===== src/rtl/stream_range_gen.sv =====
// stream_range_gen: arithmetic range stream producer.
// Takes one (start, step, count) command and emits count values
// start, start+step, ... on a valid/ready stream. The final beat carries last.
// An empty range (count=0) produces a single nil terminator beat.
//
// Build option: define STREAM_RANGE_GEN_PIPE_EN to accept the next command
// in the cycle the final beat transfers. Back-to-back streams then run at
// one beat per cycle. Without the macro there is one idle cycle between streams.
//
// state  | meaning
// -------+-------------------------------------------------------------
// S_IDLE | waiting for a command, cmd_ready high (unless in reset)
// S_EMIT | presenting r_val, r_rem beats still to go (incl. current)
// S_NIL  | presenting the empty-stream terminator (nil, last, data 0)

module stream_range_gen #(
  parameter int N  = 32,
  parameter int CW = 16
) (
  input  logic          clk,
  input  logic          nrst,
  input  logic [N-1:0]  cmd_start,
  input  logic [N-1:0]  cmd_step,
  input  logic [CW-1:0] cmd_count,
  input  logic          cmd_valid,
  output logic          cmd_ready,
  output logic [N-1:0]  out_data,
  output logic          out_valid,
  output logic          out_last,
  output logic          out_nil,
  input  logic          out_ready,
  output logic          busy
);

  typedef enum logic [1:0] {
    S_IDLE = 2'd0,
    S_EMIT = 2'd1,
    S_NIL  = 2'd2
  } state_t;

  state_t        r_state;
  state_t        w_state_nxt;
  logic [N-1:0]  r_val;
  logic [N-1:0]  r_stp;
  logic [CW-1:0] r_rem;

  logic w_rem_one;
  logic w_xfer;
  logic w_final;
  logic w_load;

  // Stream outputs and command handshake, decoded from the registered state.
  always_comb begin
    w_rem_one = (r_rem == CW'(1));
    out_valid = (r_state == S_EMIT) || (r_state == S_NIL);
    busy      = out_valid;
    out_nil   = (r_state == S_NIL);
    out_last  = (r_state == S_NIL) || ((r_state == S_EMIT) && w_rem_one);
    out_data  = (r_state == S_EMIT) ? r_val : '0;
    w_xfer    = out_valid && out_ready;
    w_final   = w_xfer && out_last;
    cmd_ready = 1'b0;
    case (r_state)
      // nrst gating keeps cmd_ready low while reset is held.
      S_IDLE:  cmd_ready = nrst;
`ifdef STREAM_RANGE_GEN_PIPE_EN
      S_EMIT:  cmd_ready = w_final;
      S_NIL:   cmd_ready = w_final;
`endif
      default: cmd_ready = 1'b0;
    endcase
    w_load = cmd_valid && cmd_ready;
  end

  // Next state: a load always wins, because it can only coincide with the final transfer.
  always_comb begin
    w_state_nxt = r_state;
    if (w_load) begin
      w_state_nxt = (cmd_count == '0) ? S_NIL : S_EMIT;
    end else if (w_final) begin
      w_state_nxt = S_IDLE;
    end
  end

  // State register.
  always_ff @(posedge clk or negedge nrst) begin
    if (!nrst) begin
      r_state <= S_IDLE;
    end else begin
      r_state <= w_state_nxt;
    end
  end

  // Range datapath: load on accept, advance on each non-final transfer.
  always_ff @(posedge clk or negedge nrst) begin
    if (!nrst) begin
      r_val <= '0;
      r_stp <= '0;
      r_rem <= '0;
    end else if (w_load) begin
      r_val <= cmd_start;
      r_stp <= cmd_step;
      r_rem <= cmd_count;
    end else if (w_xfer && (r_state == S_EMIT)) begin
      if (w_rem_one) begin
        r_rem <= '0;
      end else begin
        r_val <= r_val + r_stp;
        r_rem <= r_rem - CW'(1);
      end
    end
  end

endmodule


===== config.mk =====
export PLATFORM = ihp-sg13g2
export DESIGN_NAME = stream_range_gen
export DESIGN_NICKNAME = d
export VERILOG_FILES = /design/src/rtl/stream_range_gen.sv
export SDC_FILE = /design/constraint.sdc
export NUM_CORES = 1
export LEC_CHECK = 0
export ABC_AREA = 1
export BUFFER_PORTS_ARGS = -buffer_cell sg13g2_buf_2
export CAP_MARGIN = 25
export CELL_PAD_IN_SITES_DETAIL_PLACEMENT = 1
export CELL_PAD_IN_SITES_GLOBAL_PLACEMENT = 2
export CORE_ASPECT_RATIO = 0.8
export CORE_MARGIN = 22
export CORE_UTILIZATION = 35
export CTS_BUF_LIST = sg13g2_buf_8
export CTS_CLUSTER_DIAMETER = 150
export DETAILED_ROUTE_END_ITERATION = 8
export GPL_ROUTABILITY_DRIVEN = 0
export HOLD_SLACK_MARGIN = 0.02
export MAX_ROUTING_LAYER = Metal4
export PLACE_DENSITY_LB_ADDON = 0.1
export SLEW_MARGIN = 20
export SYNTH_ARGS = -nofsm -noshare
export SYNTH_HDL_FRONTEND = slang
export SYNTH_SLANG_ARGS = --single-unit

===== constraint.sdc =====
create_clock -name clk -period 2.5 [get_ports clk]
set_input_delay 0.5 -clock clk [delete_from_list [all_inputs] [get_ports clk]]
set_output_delay 0.5 -clock clk [all_outputs]
set_load 0.005 [all_outputs]

==> reports/metrics.yaml, run 1 <==
syn_area_per_cell_um2: 13.3
dpl.hpwl_um: 20300
path_class: "reg2reg"
clock_sinks: 82
ios: 121
cts_hold_buf: 0
reg2reg_slack_ps: -130
final-max-slew-violation-count: 0
arrival_ps: 2750
insertion_delay_ps: 230
startpoint_type: "flop"
cts_htree_levels: 4
netlist_top_cells_area: "dfrbpq_1 (41%), nand2_1 (7.6%), nor2_1 (6.5%)"
overflow: 0
max-slew-margin-rel: 0.876
n_tap_cell: 0
die_area_um2: 44700
core_area_um2: 27500
hold_path.class: "reg2reg"
max_freq_mhz: 380
cap_violations: 0
slowest_delay_ps: 190
clock_path_buffers: 2
yosys.area.top_type_share: 0.411
grt_max_degree: 17
instances_no_fill: 1003
setup_tns_ps: -635
synth_area_um2: 9780
synth_cells: 736
most-common-layout-cells: "buf_1 (132), buf_2 (130), inv_1 (111), nand2_1 (96), nor2_1 (87)"
failed_checks: "max-fanout violations, negative setup slack"
drive_above_1_share: 0.231
ys_types: 31
route.detailed.drc: 0
grt_pass1_wl_um: 40700
dp.cells: 891
fin_crit_ps: 2630
synth_nets: 820
tritoncts: "done"
rows: 39
routed_wl_um: 26100
pre_cts_ws_ps: -93.2
fin_ws_ps: -130
clock-root-buffer: "buf_8"
tightest_slew_ps: 311
via_count: 5542
cts_made_buffers: 17
end_kind: "flop"
drt_iter0_markers: 205
critPathMaxFanout: 2
ys_seq_area_frac: 0.411
dr.pass1.iters: 4
crit_required_ps: 2620
final_common_cell: "buf_1"
floorplan.initialDensity: 0.355
final_net_count: 1075
drtAntennaViolNets: 0
synth-seq-cells: 82
power.leakage_nw: 916
setup_violations: 7
vias_per_cell: 5.53
hold_viol_final: 0
post_drt_wl_per_cell_um: 26.0
crit_slowest_cell: "dfrbpq_2"
syn_to_final_growth_pct: 24.9
outcome: "finished, violations left"
yosysWarnings: 1
diodes: 0
drv_fanout: 1
antenna_found_initial: 0
fin_util: 0.444
peakVddDrop_mv: 9.40
p_per_area_nw_per_um2: 568
crit_path_frequent_cell: "nand2_2"
post-route-period-util: 1.05
die_h_um: 193
grt_pass1_vias: 6157
portBuffers: 120
cts.clk_slew.worst_paths_ps: 30
rsz0062_at_grt: "true"
grt_usage: 0.110
die_w_um: 231
skew_ps: 6.00
yosys.area.top_type: "dfrbpq_1"
==> sequential cells by signal, indices dropped and copies added, names as in the netlist <==
name,flops
r_rem,16
r_state,2
r_val,32
r_stp,32
==> power breakdown <==
part,total (mW),internal [mW],switching (mW)
registers,2.80,2.54,0.254
clock network,0.903,0.512,0.390
logic,3.23,1.46,1.77
total,6.93,4.52,2.41
==> kinds of logic (layout without fill, tap and decap cells) <==
group,count (synthesis),in the layout,synth area share
flip-flops,82,82,0.411
multiplexers,11,11,0.0204
AND/OR/NAND/NOR,315,315,0.270
AO/OA/AOI/OAI,161,161,0.162
buffers and inverters,138,405,0.0935
XOR/XNOR,29,29,0.0431
==> layout make-up <==
cell class                      instances  area [µm²]
Fill cell                            2095       15300
Multi-Input combinational cell        516        4880
Clock buffer                           17         401
Sequential cell                        82        4030
Inverter                              111         679
Clock inverter                         14        76.2
Timing Repair Buffer                  263        2150
==> metrics by stage <==
step                hold WS (ps)  cell area [µm²]  power (mW)
floorplan                    280             9780        4.70
CTS                          309            12100        6.84
global route                 319            12200        7.46
finish                       309            12200        6.93
detailed placement           300            11100        5.58
global placement             292            11100        5.48
==> Yosys cell counts (all sizes together) <==
library cell,instances
a21o,26
a21oi,53
a221oi,1
a22oi,12
and2,3
buf,27
dfrbpq,82
inv,111
mux2,11
nand2,156
nand2b,11
nand3,26
nand3b,1
nand4,2
nor2,89
nor2b,11
nor3,8
nor4,7
o21ai,69
or2,1
xnor2,13
xor2,16
==> critical path, delay by kind of cell, from the launching register on <==
kind,cells,cell delay (ps)
compound gates,1,140
flops,1,190
buf+inv,1,100
simple gates,34,2090
==> metal layers <==
layer / global-route usage / vias up / routed length [µm]
Metal2: 0.201 / 2538 / 14300
Metal5: - / - / 0
Metal3: 0.124 / 64 / 11400
Metal4: 0.000607 / 0 / 371
Metal1: - / 2940 / -
==> path summary, 6_finish.rpt <==
check,to,cells past startpoint,from
worst max-delay path,r_val[30]$_DFFE_PN0P_,36,r_stp[0]$_DFFE_PN0P_
worst max register to register,r_val[30]$_DFFE_PN0P_,36,r_stp[0]$_DFFE_PN0P_
worst min register to register,r_stp[13]$_DFFE_PN0P_,2,r_stp[13]$_DFFE_PN0P_
worst min-delay path,r_stp[13]$_DFFE_PN0P_,2,r_stp[13]$_DFFE_PN0P_
min in group asynchronous,r_stp[26]$_DFFE_PN0P_,2,nrst
max in group asynchronous,r_val[8]$_DFFE_PN0P_,5,nrst
==> timing repair <==
action,4_1_cts,5_1_grt
pin swaps,7,11
resized for setup,5,15
setup endpoints to repair,4,12
setup buffers,79,20
Note: power is estimated with default switching activity, not from simulation.
==> run 2: changes to the inputs <==
--- a/config.mk
+++ b/config.mk
@@ -19,7 +19,7 @@
 export GPL_ROUTABILITY_DRIVEN = 0
 export HOLD_SLACK_MARGIN = 0.02
 export MAX_ROUTING_LAYER = Metal4
-export PLACE_DENSITY_LB_ADDON = 0.1
+export PLACE_DENSITY = 0.95
 export SLEW_MARGIN = 20
 export SYNTH_ARGS = -nofsm -noshare
 export SYNTH_HDL_FRONTEND = slang
==> run 2 against run 1 <==
  * The run still ends with max-fanout violations, negative setup slack unresolved
  * Combinational power is 14% higher
  * Clock skew up 10 ps
  * Global-route usage grew 0.84 points
  * Critical path type unchanged
  * Largest cell class unchanged
==> reports/metrics.yaml, run 2 (same netlist as run 1, synthesis figures left out) <==
outcome: "finished, violations left"
failed_checks: "max-fanout violations, negative setup slack"
crit_slowest_cell: "dfrbpq_1"
min_to: "r_stp[21]$_DFFE_PN0P_"
drive_above_1_share: 0.234
n_tap_cell: 0
power.leakage_nw: 888
antenna_found_initial: 0
reg2reg_depth: 36
instances_no_fill: 1039
cts_made_buffers: 17
rows: 39
dpl.hpwl_um: 19600
cap_violations: 0
p_int_mw: 4.72
power.share.clock: 0.121
slowest_delay_ps: 210
diodes: 0
routed_wl_um: 28400
overflow: 0
arrival_ps: 3160
core_area_um2: 27500
timing.rr.start: "r_val[1]$_DFFE_PN0P_"
dr.pass1.iters: 4
fin_crit_ps: 3040
crit_path_frequent_cell: "buf_1"
drtAntennaViolNets: 0
fin_util: 0.456
path_class: "reg2reg"
drv_fanout: 1
clock-root-buffer: "buf_8"
post-route-period-util: 1.22
hold_path.class: "reg2reg"
cp_top_family: "buffers and inverters"
cts_htree_levels: 4
clock_path_buffers: 2
floorplan.initialDensity: 0.355
rsz0062_at_grt: "true"
crit_required_ps: 2620
tightest_slew_ps: 279
final_net_count: 1111
syn_to_final_growth_pct: 28.3
p_per_area_nw_per_um2: 588
swShare: 0.360
grtUsagemetal2: 0.219
via_count: 5872
drt_iter0_markers: 349
top_usage_layer: "Metal2"
insertion_delay_ps: 240
portBuffers: 120
tritoncts: "done"
grtUsagemetal3: 0.131
grt_usage: 0.119
use_metal4: 0.00162
dp.cells: 887
most-common-layout-cells: "buf_1 (158), buf_2 (138), inv_1 (111), nand2_1 (96), nor2_1 (87)"
cp_num_buf_inv: 22
reg2reg_slack_ps: -540
cts.clk_slew.worst_paths_ps: 30
hold_viol_final: 0
reg2reg_to: "r_val[8]$_DFFE_PN0P_"
p_seq_frac: 0.379
fin_ws_ps: -539
max-slew-margin-rel: 0.889
setup_violations: 13
ios: 121
die_h_um: 193
peakVddDrop_mv: 14.6
final-max-slew-violation-count: 0
clock_sinks: 82
route.detailed.drc: 0
max_freq_mhz: 329
p_comb_frac: 0.500
die_w_um: 231
critPathMaxFanout: 3
hold_depth: 2
skew_ps: 16.3
die_area_um2: 44700
p_sw_mw: 2.65
grt_max_degree: 17
final_common_cell: "buf_1"
path_depth: 36
grt_pass1_wl_um: 43500
largest_registers: "r_stp: 32 flops, r_val: 32 flops, r_rem: 16 flops"
end_kind: "flop"
holdCritStartpoint: "r_stp[21]$_DFFE_PN0P_"
vias_per_cell: 5.65
grt_pass1_vias: 6474
startpoint_type: "flop"
post_drt_wl_per_cell_um: 27.3
cts_hold_buf: 0
[run 2: changes by cell type in the layout (fill, tap and decap cells not counted), sizes merged]
| cell | previous run | this run |
|---|---|---|
| buf | 280 | 316 |
[run 2: per-stage QoR]
| step | power (mW) | instance area, µm² | setup WS [ps] | TNS, ps | hold slack (ps) |
|---|---|---|---|---|---|
| after floorplan | 4.70 | 9780 | 205 | 0 | 280 |
| after global placement | 5.47 | 11100 | 28.5 | 0 | 296 |
| after detailed placement | 5.53 | 11100 | -149 | -365 | 299 |
| after CTS | 7.03 | 12500 | -11.5 | -21.0 | 308 |
| after global routing | 7.95 | 12500 | -674 | -5730 | 327 |
| final | 7.37 | 12500 | -539 | -2710 | 303 |
[run 2: routing by layer]
metal / routed length (µm) / vias up
Metal5: 0 / -
Metal4: 1040 / 0
Metal3: 12100 / 146
Metal2: 15300 / 2714
Metal1: - / 3012
[run 2: how the worst max path moves through the flow]
| stage | from | slack (ps) | endpoint |
|---|---|---|---|
| 2_1_floorplan | r_stp[0]$_DFFE_PN0P_ | 210 | r_val[30]$_DFFE_PN0P_ |
| 3_3_place_gp | r_stp[0]$_DFFE_PN0P_ | 30 | r_val[31]$_DFFE_PN0P_ |
| 3_5_place_dp | r_stp[0]$_DFFE_PN0P_ | -150 | r_val[31]$_DFFE_PN0P_ |
| 4_1_cts | r_val[0]$_DFFE_PN0P_ | -10 | r_val[31]$_DFFE_PN0P_ |
| 5_1_grt | r_val[1]$_DFFE_PN0P_ | -670 | r_val[8]$_DFFE_PN0P_ |
| 6_report | r_val[1]$_DFFE_PN0P_ | -540 | r_val[8]$_DFFE_PN0P_ |
[run 2: cell type report]
type / count / area, µm²
Clock buffer: 17 / 401
Clock inverter: 14 / 76.2
Fill cell: 2104 / 15000
Inverter: 111 / 679
Multi-Input combinational cell: 516 / 4900
Sequential cell: 82 / 4020
Timing Repair Buffer: 299 / 2470
[run 2: repair_timing]
item                       in CTS  in global routing
pin swaps                       5                  8
setup endpoints to repair       5                 19
setup buffers                 131                 45
gates resized for setup         8                 24
[run 2: power by group through the flow]
stage	combinational, mW	sequential, mW	clock [mW]
global route	4.14	2.84	0.962
floorplan	1.96	2.74	0
finish	3.68	2.80	0.890
CTS	3.34	2.79	0.901
global placement	2.68	2.79	0
detailed placement	2.73	2.80	0
[run 2: worst min-delay path, stage by stage (launching register included)]
cell	delay, ps
dfrbpq_1	170
inv_1	50
a21oi_1	50
==> run 3: changes to the inputs <==
--- a/config.mk
+++ b/config.mk
@@ -5,14 +5,13 @@
 export SDC_FILE = /design/constraint.sdc
 export NUM_CORES = 1
 export LEC_CHECK = 0
-export ABC_AREA = 1
 export BUFFER_PORTS_ARGS = -buffer_cell sg13g2_buf_2
 export CAP_MARGIN = 25
 export CELL_PAD_IN_SITES_DETAIL_PLACEMENT = 1
 export CELL_PAD_IN_SITES_GLOBAL_PLACEMENT = 2
 export CORE_ASPECT_RATIO = 0.8
 export CORE_MARGIN = 22
-export CORE_UTILIZATION = 35
+export CORE_UTILIZATION = 36
 export CTS_BUF_LIST = sg13g2_buf_8
 export CTS_CLUSTER_DIAMETER = 150
 export DETAILED_ROUTE_END_ITERATION = 8
==> run 3 against run 2 <==
  * Power is 1.6% higher
  * Register-to-register slack improved by 950 ps
  * Setup slack improved by 950 ps
  * Clock power about the same
  * Sequential share of layout area increased by 1.7 points
  * Critical endpoint is now r_val[30]$_DFFE_PN0P_
  * Core utilization down 4.1 points
  * Largest cell class unchanged
  * Critical path depth decreased by 24
  * Worst hold slack improved by 9.0 ps
  * The run ends with max-fanout violations unresolved
==> reports/metrics.yaml, run 3 <==
setup_violations: 0
p_int_mw: 4.78
p_per_area_nw_per_um2: 629
end_kind: "flop"
p_seq_frac: 0.432
grt_usage: 0.108
diodes: 0
yosysWarnings: 1
p_sw_mw: 2.71
die_h_um: 196
rsz0062_at_grt: "false"
syn_to_final_growth_pct: 14.1
die_area_um2: 46000
clock-root-buffer: "buf_8"
yosys.area.top_type_share: 0.385
outcome: "finished, violations left"
nFillCells: 2119
largest_registers: "r_stp: 32 flops, r_val: 32 flops, r_rem: 16 flops"
skew_ps: 4.25
synth_area_um2: 10400
routed_wl_um: 26300
arrival_ps: 2210
via_count: 5520
drv_fanout: 1
crit_required_ps: 2610
core_area_um2: 28700
whs_ps: 312
synth_cells: 747
grt_pass1_vias: 6206
fin_ws_ps: 406
clock_sinks: 82
yosys.area.top_type: "dfrbpq_1"
instances_no_fill: 893
yosysMostFrequentCell: "dfrbpq_1"
insertion_delay_ps: 230
n_tap_cell: 0
tightest_slew_ps: 295
rows: 40
ys_types: 36
setup_tns_ps: 0
ys_seq_area_frac: 0.385
dp.cells: 862
die_w_um: 234
dpl.hpwl_um: 21300
pre_cts_ws_ps: 438
power.share.clock: 0.119
antenna_found_initial: 0
clock_path_buffers: 2
drt_iter0_markers: 212
failed_checks: "max-fanout violations"
cap_violations: 0
tritoncts: "done"
peakVddDrop_mv: 12.7
post_drt_wl_per_cell_um: 29.5
most-common-layout-cells: "buf_2 (126), dfrbpq_1 (82), nor2_1 (76), nand2_1 (75), o21ai_1 (74)"
floorplan.initialDensity: 0.363
fin_crit_ps: 2090
cts_setup_buffers: 0
fin_util: 0.415
final_common_cell: "buf_2"
cts_made_buffers: 17
drive_above_1_share: 0.175
startpoint_type: "flop"
route.detailed.drc: 0
netlist_top_cells_area: "dfrbpq_1 (38%), o21ai_1 (6.4%), nor2_1 (5.3%)"
drtAntennaViolNets: 0
hold_path.class: "reg2reg"
vias_per_cell: 6.18
ios: 121
final-max-slew-violation-count: 0
max-slew-margin-rel: 0.882
grt_max_degree: 17
path_class: "reg2reg"
postCtsResizedCells: 0
critPathMaxFanout: 7
syn_area_per_cell_um2: 14.0
swShare: 0.362
portBuffers: 120
cts.clk_slew.worst_paths_ps: 30
grt_pass1_wl_um: 41500
dr.pass1.iters: 4
synth_nets: 831
p_comb_frac: 0.449
overflow: 0
post-route-period-util: 0.838
cts_htree_levels: 4
max_freq_mhz: 478
ys.flop_type: "dfrbpq_1"
power.leakage_nw: 1020
ys_top_cells_by_count: "dfrbpq_1 (82), nor2_1 (76), nand2_1 (75)"
hold_viol_final: 0
cts_hold_buf: 0
synth-seq-cells: 82
final_net_count: 965
[run 3: final cells by class]
class	count	area [µm²]	area share
repair buffers	173	1510	0.127
clock inverters	14	76.2	0.00640
clock buffers	17	401	0.0337
multi-input cells	564	5680	0.476
flip-flops and latches	82	4020	0.337
inverters	43	236	0.0198
[run 3: routing by layer]
metal | vias to the layer above | wire, µm | global-route usage | share of wire
Metal1 | 2896 | - | - | -
Metal2 | 2574 | 13600 | 0.180 | 0.52
Metal3 | 50 | 12500 | 0.135 | 0.48
Metal4 | 0 | 199 | 0 | 0.0076
Metal5 | - | 0 | - | 0
[run 3: cell families (layout without fill, tap and decap cells)]
kind of cell    after synthesis  in the layout  synth area share
simple gates                338            338             0.289
compound gates              153            153             0.145
buf+inv                     101            247            0.0716
flops                        82             82             0.385
xor+xnor                     50             50            0.0695
mux                          23             23            0.0400
[run 3: critical path: stages (launching register included)]
cell and delay [ps]:
dfrbpq_1 200, buf_1 150, nor2_1 150, nor4_2 110, a221oi_1 200, a21oi_1 70
nor2_1 90, nand3_1 230, a221oi_1 270, o21ai_1 170, xnor2_1 150, o21ai_1 110
nand3_1 80
[run 3: metrics by stage]
step                      power, mW  instance area, µm²
after floorplan                5.73               10400
after global placement         6.49               11400
after detailed placement       6.61               11400
after CTS                      7.54               11900
after global routing           8.08               11900
final                          7.49               11900
[run 3: power by group through the flow]
| stage | combinational [mW] | sequential [mW] | clock (mW) |
|---|---|---|---|
| floorplan | 2.80 | 2.93 | 0 |
| global placement | 3.26 | 3.22 | 0 |
| detailed placement | 3.36 | 3.25 | 0 |
| CTS | 3.39 | 3.24 | 0.911 |
| global route | 3.80 | 3.32 | 0.966 |
| finish | 3.36 | 3.24 | 0.892 |
[run 3: path summary, 6_finish.rpt]
path	from	endpoint	slack (ps)	depth (start not counted)
worst max-delay path	r_stp[11]$_DFFE_PN0P_	r_val[30]$_DFFE_PN0P_	410	12
worst min-delay path	r_rem[6]$_DFFE_PN0P_	r_rem[6]$_DFFE_PN0P_	310	2
worst max register to register	r_stp[11]$_DFFE_PN0P_	r_val[30]$_DFFE_PN0P_	410	12
worst min register to register	r_rem[6]$_DFFE_PN0P_	r_rem[6]$_DFFE_PN0P_	310	2
max in group asynchronous	nrst	r_stp[17]$_DFFE_PN0P_	960	5
min in group asynchronous	nrst	r_rem[10]$_DFFE_PN0P_	470	1
